File: config.mk
export PLATFORM = asap7
export DESIGN_NAME = store_buffer
export DESIGN_NICKNAME = d
export VERILOG_FILES = /design/src/rtl/store_buffer.sv
export SDC_FILE = /design/constraint.sdc
export NUM_CORES = 1
export LEC_CHECK = 0
export ABC_AREA = 1
export BUFFER_PORTS_ARGS = -buffer_cell BUFx2_ASAP7_75t_R
export CAP_MARGIN = 15
export CORE_UTILIZATION = 40
export CORNER = TC
export CTS_CLUSTER_SIZE = 10
export DETAILED_ROUTE_END_ITERATION = 16
export GPL_TIMING_DRIVEN = 0
export SETUP_SLACK_MARGIN = 30.0
export SKIP_LAST_GASP = 1
export SYNTH_ARGS = -nofsm -noshare
export SYNTH_HDL_FRONTEND = slang
export SYNTH_SLANG_ARGS = --single-unit
export TNS_END_PERCENT = 50
File: constraint.sdc
# times in ps, capacitances in fF
create_clock -name clk -period 850 [get_ports clk]
set_input_delay 42.5 -clock clk [delete_from_list [all_inputs] [get_ports clk]]
set_output_delay 42.5 -clock clk [all_outputs]
set_load 1 [all_outputs]
File: src/rtl/store_buffer.sv
// Store buffer: DEPTH-entry FIFO of {addr, data, strb} drained one write at a time over a req/ack port.
// Optional load forwarding is compiled in with `define STORE_BUF_FWD_EN.
module store_buffer #(
   parameter int ADDR_W = 32,
   parameter int DATA_W = 32,
   parameter int DEPTH  = 4
) (
   input  logic                       clk,
   input  logic                       rst_n,
   input  logic                       st_valid,
   input  logic [ADDR_W-1:0]          st_addr,
   input  logic [DATA_W-1:0]          st_data,
   input  logic [DATA_W/8-1:0]        st_strb,
   output logic                       st_ready,
   output logic                       mem_req,
   output logic [ADDR_W-1:0]          mem_addr,
   output logic [DATA_W-1:0]          mem_data,
   output logic [DATA_W/8-1:0]        mem_strb,
   input  logic                       mem_ack,
   output logic                       busy,
   output logic                       full,
   output logic                       empty,
   output logic [$clog2(DEPTH):0]     count,
   input  logic [ADDR_W-1:0]          ld_addr,
   output logic                       fwd_hit,
   output logic [DATA_W-1:0]          fwd_data,
   output logic [DATA_W/8-1:0]        fwd_strb
);

   // state | meaning
   // IDLE  | no write outstanding; loads the head entry onto mem_* when not empty
   // REQ   | mem_req high, payload held until mem_ack pops the head
   typedef enum logic {IDLE = 1'b0, REQ = 1'b1} state_t;

   localparam int STRB_W = DATA_W / 8;
   localparam int PTR_W  = $clog2(DEPTH);
   localparam int CNT_W  = PTR_W + 1;

   logic [ADDR_W-1:0] addr_mem [DEPTH];
   logic [DATA_W-1:0] data_mem [DEPTH];
   logic [STRB_W-1:0] strb_mem [DEPTH];

   logic [PTR_W-1:0]  head_q, tail_q;
   logic [CNT_W-1:0]  count_q;
   state_t            state_q, state_d;
   logic              push, pop, load;

   assign full     = (count_q == CNT_W'(DEPTH));
   assign empty    = (count_q == '0);
   assign count    = count_q;
   assign st_ready = !full;
   assign push     = st_valid && st_ready;

   always_ff @(posedge clk or negedge rst_n) begin
      if (!rst_n) begin
         state_q <= IDLE;
      end else begin
         state_q <= state_d;
      end
   end

   always_comb begin
      state_d = state_q;
      case (state_q)
         IDLE:    if (!empty) state_d = REQ;
         REQ:     if (mem_ack) state_d = IDLE;
         default: state_d = IDLE;
      endcase
   end

   always_comb begin
      mem_req = (state_q == REQ);
      load    = (state_q == IDLE) && !empty;
      pop     = (state_q == REQ) && mem_ack;
      busy    = !empty || (state_q == REQ);
   end

   // Storage is not reset; only entries between head and tail are ever observed.
   always_ff @(posedge clk) begin
      if (push) begin
         addr_mem[tail_q] <= st_addr;
         data_mem[tail_q] <= st_data;
         strb_mem[tail_q] <= st_strb;
      end
   end

   always_ff @(posedge clk or negedge rst_n) begin
      if (!rst_n) begin
         head_q  <= '0;
         tail_q  <= '0;
         count_q <= '0;
      end else begin
         if (push) tail_q <= tail_q + PTR_W'(1);
         if (pop)  head_q <= head_q + PTR_W'(1);
         case ({push, pop})
            2'b10:   count_q <= count_q + CNT_W'(1);
            2'b01:   count_q <= count_q - CNT_W'(1);
            default: count_q <= count_q;
         endcase
      end
   end

   // The drained entry stays in the FIFO until acked, so the payload is a copy of the head.
   always_ff @(posedge clk or negedge rst_n) begin
      if (!rst_n) begin
         mem_addr <= '0;
         mem_data <= '0;
         mem_strb <= '0;
      end else if (load) begin
         mem_addr <= addr_mem[head_q];
         mem_data <= data_mem[head_q];
         mem_strb <= strb_mem[head_q];
      end
   end

`ifdef STORE_BUF_FWD_EN
   logic [PTR_W-1:0] fwd_idx;

   // Scan oldest to youngest so the last match wins.
   always_comb begin
      fwd_hit  = 1'b0;
      fwd_data = '0;
      fwd_strb = '0;
      fwd_idx  = '0;
      for (int k = 0; k < DEPTH; k++) begin
         fwd_idx = head_q + PTR_W'(k);
         if ((CNT_W'(k) < count_q) && (addr_mem[fwd_idx] == ld_addr)) begin
            fwd_hit  = 1'b1;
            fwd_data = data_mem[fwd_idx];
            fwd_strb = strb_mem[fwd_idx];
         end
      end
   end
`else
   logic unused_ld_addr;

   assign unused_ld_addr = ^ld_addr;
   assign fwd_hit        = 1'b0;
   assign fwd_data       = '0;
   assign fwd_strb       = '0;
`endif

endmodule

==> impl_metrics.csv, run 1 <==
group,metric,value,unit
global_routing,grt_max_degree,39,
timing,period_share,40.2,%
flow_run,drv_cap,0,
detailed_routing,wire_per_inst,2.36,microns
timing,final.setup.tns,0,ps
worst_setup_path,end_kind,"flip-flop",
global_routing,grt_usage,9.69,%
pwr,leakage,211,nW
global_routing,m2_usage,22.9,%
cts,clockRootBuffer,"BUFx8",
worst_setup_path,critPathRequiredTime,931,ps
timing,maxSlewHeadroom,64.6,%
timing,rsz0062_at_grt,"no",
timing,hold_viol,0,
pwr,power_frac_seq,38.1,%
final_layout,final_util,48.3,%
cts,cts_buffer_depth,3,
cts,cts_buffers,40,
final_layout,final_nets,2198,
pwr,power.total,0.00292,W
cts,clk_latency,91,ps
detailed_routing,drc,0,
pwr,p_sw_share,37.2,%
yosys,synth.top_cell.area_share,34.9,%
yosys,syn_avg_cell_area,0.138,sq um
pwr,p_comb_share,43.7,%
yosys,yosysSeqAreaShare,47.5,%
timing,fmax,2930,MHz
worst_setup_path,cp.arrival,422,ps
worst_setup_path,critPathKind,"reg -> reg",
timing,final.min_clock_period,341,ps
detailed_routing,viasPerCell,7.07,
pwr,power_density,10700,mW/mm^2
cts,cts_tree,"built",
yosys,synth_cell_types,23,
pwr,vdd_drop_max,2.74,mV
die,rows,88,
status,status,"finished, final reports clean",
die,initial_core_util,40.2,%
timing,max_slew.worst_pin.slew,113,ps
cts,clock_sinks,348,
yosys,yosys_register_bits,348,
global_routing,grt_pass1_wl,8.29,mm
placed_design,port_buffers,147,
die,core,566,sq um
final_layout,drive_above_1_share,25.4,%
cts,cts.clk_slew.worst_paths,11,ps
detailed_routing,wl,5.41,mm
worst_setup_path,startpoint_type,"flip-flop",
global_routing,grt-busiest-layer,"M2",
global_routing,m3_usage,19.7,%
timing,clock_skew,8.90,ps
cts,h-tree-depth,2,
yosys,yosys.area.top_type,"DFFHQNx1",
die,ios,217,
placed_design,dp_cells,2087,
final_layout,antenna_cells,0,
placed_design,hpwl,3.88,mm
placed_design,place_congestion,0.555,
yosys,yosys-top-cells-area,"DFFHQNx1 35%, AO21x1 16%, OAI21x1 14%",
final_layout,area.growth.synth_to_final,20.2,%
detailed_routing,ant_nets,0,
yosys,postSynthCellCount,1651,
die,die_h,25.8,microns
final_layout,final_cells,2292,
cts,cts_setup_buffers,0,
global_routing,grt_pass1_vias,15100,
worst_setup_path,reg2reg_slack,509,ps
worst_setup_path,critPathMaxFanout,10,
die,die-area,668,sq um
pwr,switching_power,0.00109,W
yosys,yosysWarningCount,1,
timing,setup_viol,0,
die,die_x,25.8,microns
timing,final-max-slew-violation-count,0,
detailed_routing,vias,16200,
final_layout,nFillCells,2951,
pwr,p_int,0.00183,W
yosys,syn_area,227,sq um
global_routing,m4_usage,2.40,%
detailed_routing,first_iter_violations,237,
worst_hold_path,min_path_type,"in -> reg",
global_routing,grt_overflow,0,
detailed_routing,drtPass1Iterations,4,
pwr,clock_power_share,18.3,%
kinds of logic after synthesis:
logic type	Yosys count	synth area share, %
AO/OA/AOI/OAI	820	36.8
flip-flops	348	47.5
buffers and inverters	317	8.91
AND/OR/NAND/NOR	157	6.19
XOR/XNOR	7	0.493
other	2	0.0385
cell type report:
type	instances	area, sq um	share of cell area, %
Sequential cell	348	108	39.5
Multi-Input combinational cell	984	99.0	36.2
Timing Repair Buffer	290	21.9	8.00
Clock buffer	64	14.1	5.17
Buffer	168	13.7	5.03
Inverter	149	6.52	2.38
Tap cell	176	5.13	1.88
Tie cell	113	4.94	1.81
routing by layer:
layer  up-vias  wire [microns]
M7           -               0
M2        9078            2200
M5           2             161
M6           0               0
M4         160             408
M1        6252               -
M3         712            2640
synth_stat cells (all sizes together):
| master | number |
|---|---|
| XOR2 | 7 |
| DFFASRHQN | 76 |
| OAI21 | 272 |
| AOI21 | 137 |
| AOI22 | 1 |
| NOR2 | 143 |
| NAND2 | 9 |
| TIEHI | 1 |
| TIELO | 1 |
| OR3 | 2 |
| DFFHQN | 272 |
| AOI211 | 1 |
| AND2 | 2 |
| BUF | 168 |
| AO21 | 409 |
| INV | 149 |
| AND3 | 1 |
repair_timing:
item,in CTS,in global routing
resized for setup,0,0
endpoints found under the setup margin,0,0
hold buffers,141,0
endpoints found under the hold margin,350,0
worst max-delay path: stages, from the launching register on:
cell and delay, ps:
DFFASRHQNx1 73, NAND2x2 23, OAI21x1 58, NOR2x2 53, BUFx3 47, BUFx3 37, AO21x1 25
registers in the layout, indices dropped and copies added (netlist names):
signal	cells
data_mem	128
mem_req	1
mem_data	32
head_q	2
tail_q	2
mem_addr	32
count	3
strb_mem	16
addr_mem	128
mem_strb	4
cell usage in the layout (no fill, tap or decap), drive strengths merged:
| master | instances |
|---|---|
| NOR2 | 143 |
| TIEHI | 76 |
| BUF | 522 |
| AND3 | 1 |
| TIELO | 37 |
| AOI21 | 137 |
| DFFASRHQN | 76 |
| OAI21 | 272 |
| DFFHQN | 272 |
| XOR2 | 7 |
| INV | 149 |
| OR3 | 2 |
| AND2 | 2 |
| AO21 | 409 |
| AOI211 | 1 |
| AOI22 | 1 |
| NAND2 | 9 |
metrics by stage:
stage	cell area (sq um)	hold slack (ps)	worst slack, ps
6_report	274	6.73	509
5_1_grt	274	2.09	497
4_1_cts	274	1.71	513
3_5_place_dp	249	38.2	517
3_3_place_gp	248	56.4	520
2_1_floorplan	232	21.3	563
path summary, 6_finish.rpt:
kind / start / endpoint / cells past startpoint
worst max-delay path: count[1]$_DFFE_PN0P_ / addr_mem[2][22]$_DFFE_PP_ / 6
worst min-delay path: st_valid / count[2]$_DFFE_PN0P_ / 4
worst max register to register: count[1]$_DFFE_PN0P_ / addr_mem[2][22]$_DFFE_PP_ / 6
worst min register to register: mem_data[25]$_DFFE_PN0P_ / mem_data[25]$_DFFE_PN0P_ / 1
max in group asynchronous: rst_n / mem_data[21]$_DFFE_PN0P_ / 6
min in group asynchronous: rst_n / mem_addr[18]$_DFFE_PN0P_ / 5
power groups by stage:
stage / clock network (W) / logic [W] / registers, W
final: 0.000533 / 0.00127 / 0.00111
after global routing: 0.000555 / 0.00134 / 0.00113
after CTS: 0.000537 / 0.00128 / 0.00111
after detailed placement: 0 / 0.00127 / 0.00112
after global placement: 0 / 0.00126 / 0.00112
after floorplan: 0 / 0.00105 / 0.00110
No activity file was read; power rests on OpenSTA's default activity.
==> run 2: changes to the inputs <==
--- a/config.mk
+++ b/config.mk
@@ -5,7 +5,7 @@
 export SDC_FILE = /design/constraint.sdc
 export NUM_CORES = 1
 export LEC_CHECK = 0
-export ABC_AREA = 1
+export ABC_AREA = 0
 export BUFFER_PORTS_ARGS = -buffer_cell BUFx2_ASAP7_75t_R
 export CAP_MARGIN = 15
 export CORE_UTILIZATION = 40
==> constraint.sdc (replaced) <==
# times in ps, capacitances in fF
create_clock -name clk -period 315 [get_ports clk]
set_input_delay 15.75 -clock clk [delete_from_list [all_inputs] [get_ports clk]]
set_output_delay 15.75 -clock clk [all_outputs]
set_load 1 [all_outputs]
==> run 2 against run 1 <==
Compared with the run above: global-route usage grew 0.54 points; non-clock buffer count rose by 154; flip-flop and latch count did not move; cell count up 13%; area after synthesis grew 0.63%; clock-buffer cell count is 2 higher; sequential power rose to 2.6 times the previous value; first-iteration DRC count up 26%; maximum frequency is 21% higher; via count up 8.9%; routed wire length up 6.9%; critical path type unchanged; critical endpoint is now data_mem[3][25]$_DFFE_PP_; largest cell class unchanged.
==> impl_metrics.csv, run 2 <==
group,metric,value,unit
cts,cts_buffers,40,
final_layout,layout_common_cells,"562 x BUFx2, 279 x INVx1, 272 x DFFHQNx1, 233 x AO21x1, 141 x OA211x2",
die,ios,217,
pwr,power_density,27600,mW/mm^2
final_layout,final_nets,2491,
die,die-area,672,sq um
timing,fmax,3530,MHz
pwr,leakage,237,nW
timing,final.min_clock_period,283,ps
cts,clock_sinks,348,
timing,max_slew.worst_pin.slew,127,ps
die,die_x,25.9,microns
detailed_routing,drtPass1Iterations,4,
timing,setup_viol,0,
worst_setup_path,cp.arrival,372,ps
yosys,synth-main-ff-cell,"DFFHQNx1",
timing,period_share,89.9,%
yosys,synth_most_common_cell,"INVx1",
timing,maxSlewHeadroom,60.2,%
cts,clk_latency,96,ps
detailed_routing,ant_nets,0,
worst_setup_path,max_stage_delay,75,ps
yosys,synth_common_cells,"282 x INVx1, 272 x DFFHQNx1, 233 x AO21x1, 141 x OA211x2, 140 x NOR2x1",
worst_hold_path,min_path_type,"in -> reg",
worst_setup_path,critPathRequiredTime,404,ps
global_routing,grt_overflow,0,
detailed_routing,drc,0,
detailed_routing,viasPerCell,6.82,
yosys,yosys_register_bits,348,
cts,clockRootBuffer,"BUFx8",
detailed_routing,vias,17700,
detailed_routing,first_iter_violations,298,
die,core,567,sq um
yosys,synth.top_cell.area_share,34.6,%
detailed_routing,wl,5.79,mm
cts,cts.clk_slew.worst_paths,12,ps
pwr,vdd_drop_max,7.16,mV
status,status,"finished, final reports clean",
yosys,synth-async-reset-ratio,21.8,%
flow_run,drv_cap,0,
yosys,yosys-top-cells-area,"DFFHQNx1 35%, DFFASRHQNx1 13%, AO21x1 8.9%",
timing,final.setup.tns,0,ps
worst_setup_path,end_kind,"flip-flop",
placed_design,place_congestion,0.562,
global_routing,grt_usage,10.2,%
final_layout,antenna_cells,0,
timing,hold_viol,0,
final_layout,drive_above_1_share,39.3,%
timing,rsz0062_at_grt,"yes",
final_layout,area.growth.synth_to_final,25.1,%
detailed_routing,wire_per_inst,2.24,microns
die,rows,88,
worst_setup_path,cp_top_family,"buffers and inverters",
cts,h-tree-depth,2,
yosys,yosys.area.top_type,"DFFHQNx1",
cts,cts_buffer_depth,3,
yosys,yosysWarningCount,1,
worst_setup_path,critPathKind,"reg -> reg",
timing,clock_skew,9.38,ps
worst_setup_path,startpoint_type,"flip-flop",
worst_setup_path,cpMostUsedCell,"BUFx3",
die,die_h,25.9,microns
placed_design,port_buffers,146,
final_layout,nFillCells,3044,
global_routing,grt_pass1_wl,8.75,mm
worst_setup_path,crit_chain,"NAND2x2, OA211x2, BUFx3, BUFx3, NOR2x1, AO21x1, BUFx2",
yosys,syn_area,229,sq um
global_routing,grt_pass1_vias,16200,
global_routing,grt_max_degree,32,
yosys,yosysSeqAreaShare,47.2,%
worst_setup_path,slowest_stage,"DFFASRHQNx1",
cts,cts_tree,"built",
yosys,synth_cell_types,26,
timing,final-max-slew-violation-count,0,
placed_design,hpwl,3.94,mm
yosys,syn_avg_cell_area,0.127,sq um
worst_setup_path,critPathMaxFanout,10,
final_layout,layout_commonest_cell,"BUFx2",
timing,finalHoldWorstSlack,2.99,ps
yosys,postSynthCellCount,1797,
worst_setup_path,worst-path-buf-inv,3,
final_layout,largestRegisters,"addr_mem x128, data_mem x128",
die,initial_core_util,40.4,%
run 2: changes by cell type after synthesis, sizes merged, moves of 5 or more:
cell / before / now
AO21: 409 / 273
OR3: 2 / 71
OAI21: 272 / 2
OA211: 0 / 141
BUF: 168 / 175
OA21: 0 / 70
INV: 149 / 282
XOR2: 7 / 0
XNOR2: 0 / 5
AOI21: 137 / 0
NAND2: 9 / 142
AND3: 1 / 137
run 2: final timing paths:
path / from / end / slack (ps) / cells past startpoint
worst max-delay path: count[1]$_DFFE_PN0P_ / data_mem[3][25]$_DFFE_PP_ / 32 / 7
max in group asynchronous: rst_n / mem_addr[26]$_DFFE_PN0P_ / 198 / 7
min in group asynchronous: rst_n / mem_data[30]$_DFFE_PN0P_ / 14 / 6
worst max register to register: count[1]$_DFFE_PN0P_ / data_mem[3][25]$_DFFE_PP_ / 32 / 7
worst min-delay path: st_data[30] / data_mem[0][30]$_DFFE_PP_ / 3 / 5
worst min register to register: data_mem[1][23]$_DFFE_PP_ / data_mem[1][23]$_DFFE_PP_ / 66 / 2
run 2: area by class of cell:
class,count,area (sq um),share of cell area (%)
Sequential cell,348,108,37.7
Multi-Input combinational cell,990,93.3,32.6
Timing Repair Buffer,437,32.5,11.3
Buffer,175,15.5,5.42
Clock buffer,66,14.3,4.99
Inverter,282,12.4,4.32
Tap cell,176,5.13,1.79
Tie cell,113,4.94,1.73
Clock inverter,2,0.292,0.102
run 2: what timing repair did:
item,CTS,global route
endpoints found under the hold margin,356,0
setup buffers,2,6
hold buffers,281,0
endpoints found under the setup margin,61,100
gates cloned,0,0
gates resized for setup,3,11
pin swaps,0,1
run 2: worst register-to-register path, stage delays in order (launching register included):
cell	delay (ps)
DFFASRHQNx1	75
NAND2x2	33
OA211x2	37
BUFx3	32
BUFx3	42
NOR2x1	17
AO21x1	23
BUFx2	18
run 2: stage by stage:
stage          instances  total power (W)  setup slack [ps]  instance area [sq um]  utilization [%]
2_1_floorplan       1908          0.00570              58.4                    234                -
3_3_place_gp        2230          0.00631              3.45                    250             44.0
3_5_place_dp        2232          0.00634              3.30                    250             44.1
4_1_cts             2583          0.00790              30.9                    286             50.3
5_1_grt             2589          0.00818              27.0                    286             50.5
6_report            2589          0.00791              31.8                    286             50.5
run 2: per-layer routing:
| metal | global-route usage, % | up-vias | wire length (microns) |
|---|---|---|---|
| M1 | - | 6867 | - |
| M6 | 0 | 0 | 0 |
| M7 | 0 | - | 0 |
| M5 | 2.07 | 0 | 143 |
| M4 | 2.20 | 157 | 502 |
| M2 | 25.3 | 9644 | 2450 |
| M3 | 20.3 | 983 | 2700 |
run 2: cell families after synthesis:
group           after synthesis  share of synthesized area (%)
compound gates              487                           21.2
xor+xnor                      5                          0.350
buf+inv                     457                           12.0
flops                       348                           47.2
other cells                   2                         0.0382
simple gates                498                           19.2
run 2: power breakdown:
part	internal [W]	switching, W
sequential	0.00252	0.000360
clock	0.000915	0.000550
combinational	0.00185	0.00172
==> run 3: changes to the inputs <==
--- a/config.mk
+++ b/config.mk
@@ -13,6 +13,8 @@
 export CTS_CLUSTER_SIZE = 10
 export DETAILED_ROUTE_END_ITERATION = 16
 export GPL_TIMING_DRIVEN = 0
+export HOLD_SLACK_MARGIN = 12.0
+export PLACE_DENSITY = 0.68
 export SETUP_SLACK_MARGIN = 30.0
 export SKIP_LAST_GASP = 1
 export SYNTH_ARGS = -nofsm -noshare
==> run 3 against run 2 <==
Compared with the run above: power down 0.59%; global-route usage shrank 0.29 points; flip-flop and latch count is the same; critical path type unchanged; critical endpoint is now addr_mem[1][26]$_DFFE_PP_; highest routed layer is now M6.
==> impl_metrics.csv, run 3 (synthesis results as in run 2) <==
group,metric,value,unit
cts,h-tree-depth,2,
die,die_x,25.9,microns
final_layout,drive_above_1_share,39.2,%
die,rows,88,
timing,hold_viol,0,
global_routing,grt_pass1_wl,8.61,mm
final_layout,antenna_cells,0,
timing,rsz0062_at_grt,"no",
timing,max_slew.worst_pin.slew,88.0,ps
final_layout,layout_commonest_cell,"BUFx2",
detailed_routing,wire_per_inst,2.18,microns
worst_setup_path,cpMostUsedCell,"BUFx6f",
detailed_routing,m2Wirelength,2.31,mm
placed_design,port_buffers,146,
worst_setup_path,crit_chain,"BUFx6f, NAND2x2, OA211x2, BUFx6f, NAND2x2, BUFx6f, BUFx6f, AO21x2",
timing,fmax,3530,MHz
detailed_routing,wl_m4,536,microns
cts,cts.clk_slew.worst_paths,12,ps
detailed_routing,drtPass1Iterations,4,
placed_design,place_congestion,0.565,
timing,final.min_clock_period,283,ps
timing,final-max-slew-violation-count,0,
cts,clock_sinks,348,
detailed_routing,drc,0,
die,ios,217,
final_layout,layout_common_cells,"566 x BUFx2, 280 x INVx1, 272 x DFFHQNx1, 233 x AO21x1, 141 x OA211x2",
placed_design,postPlaceCellArea,250,sq um
final_layout,fin_area,286,sq um
final_layout,largestRegisters,"addr_mem x128, data_mem x128",
status,status,"finished, final reports clean",
timing,period_share,89.9,%
worst_setup_path,cp.arrival,357,ps
final_layout,final_nets,2491,
pwr,power.total,0.00786,W
global_routing,m2_usage,24.4,%
detailed_routing,viasPerCell,6.89,
cts,clockRootBuffer,"BUFx8",
die,die-area,672,sq um
worst_setup_path,critPathKind,"reg -> reg",
worst_setup_path,end_kind,"flip-flop",
global_routing,grt_overflow,0,
detailed_routing,wl,5.65,mm
global_routing,grt_max_degree,37,
detailed_routing,wl_m3,2.66,mm
global_routing,m4_usage,2.03,%
timing,setup_viol,0,
worst_setup_path,max_stage_delay,57,ps
worst_setup_path,critPathRequiredTime,389,ps
pwr,power_density,27500,mW/mm^2
die,initial_core_util,40.4,%
placed_design,pre_cts_ws,8.04,ps
flow_run,drv_cap,0,
timing,clock_skew,10.3,ps
detailed_routing,ant_nets,0,
global_routing,m3_usage,20.0,%
pwr,vdd_drop_max,7.60,mV
worst_setup_path,slowest_stage,"DFFASRHQNx1",
timing,maxSlewHeadroom,72.5,%
cts,clk_latency,94,ps
detailed_routing,vias,17800,
timing,setup_slack,31.7,ps
placed_design,hpwl,3.90,mm
cts,cts_buffer_depth,3,
final_layout,area.growth.synth_to_final,24.9,%
global_routing,grt_pass1_vias,16200,
final_layout,final_util,50.4,%
cts,cts_buffers,40,
worst_hold_path,min_path_type,"in -> reg",
detailed_routing,first_iter_violations,384,
die,core,567,sq um
cts,cts_tree,"built",
pwr,leakage,236,nW
worst_setup_path,startpoint_type,"flip-flop",
worst_setup_path,critPathMaxFanout,10,
global_routing,grt-busiest-layer,"M2",
timing,final.setup.tns,0,ps
die,die_h,25.9,microns
global_routing,grt_usage,9.95,%
==> run 3: timing repair <==
item	CTS	global route
setup buffers	2	2
pin swaps	0	1
endpoints found under the setup margin	61	54
hold buffers	285	0
endpoints found under the hold margin	356	0
gates resized for setup	3	4
==> run 3: area by class of cell <==
type / instances / area [sq um]
Tie cell: 113 / 4.94
Clock inverter: 2 / 0.292
Inverter: 282 / 12.4
Sequential cell: 348 / 108
Fill cell: 2885 / 281
Multi-Input combinational cell: 990 / 93.3
Tap cell: 176 / 5.13
Timing Repair Buffer: 437 / 32.4
Clock buffer: 64 / 14.1
Buffer: 175 / 15.3
==> run 3: routing by layer <==
metal / share of wire, % / up-vias
M7: 0 / -
M6: 0.088 / 0
M5: 2.5 / 2
M4: 9.5 / 151
M3: 47 / 1088
M2: 41 / 9721
M1: - / 6865
==> run 3: path summary, 6_finish.rpt <==
check | from | to | slack, ps | cells after the start
worst max register to register | count[0]$_DFFE_PN0P_ | addr_mem[1][26]$_DFFE_PP_ | 32 | 8
min in group asynchronous | rst_n | mem_addr[2]$_DFFE_PN0P_ | 25 | 7
max in group asynchronous | rst_n | mem_data[4]$_DFFE_PN0P_ | 242 | 7
worst max-delay path | count[0]$_DFFE_PN0P_ | addr_mem[1][26]$_DFFE_PP_ | 32 | 8
worst min register to register | data_mem[1][18]$_DFFE_PP_ | data_mem[1][18]$_DFFE_PP_ | 65 | 2
worst min-delay path | st_data[20] | data_mem[0][20]$_DFFE_PP_ | 17 | 6
==> run 3: power breakdown <==
group | internal, W | leakage (nW) | switching [W] | total [W]
clock | 0.000908 | 21.7 | 0.000543 | 0.00145
combinational | 0.00182 | 138 | 0.00171 | 0.00353
sequential | 0.00252 | 76.5 | 0.000365 | 0.00288
==> run 3: worst max-delay path: cells and delay by family (launching register included) <==
kind | cells | cell delay (ps)
AOI/OAI and AO/OA | 2 | 63
buffers and inverters | 4 | 95
DFF | 1 | 57
and+or+nand+nor | 2 | 37
==> run 3: metrics by stage <==
stage	hold slack, ps	cells
floorplan	-5.41	1908
global placement	45.7	2230
detailed placement	21.2	2232
CTS	12.5	2585
global route	13.7	2587
finish	17.1	2587
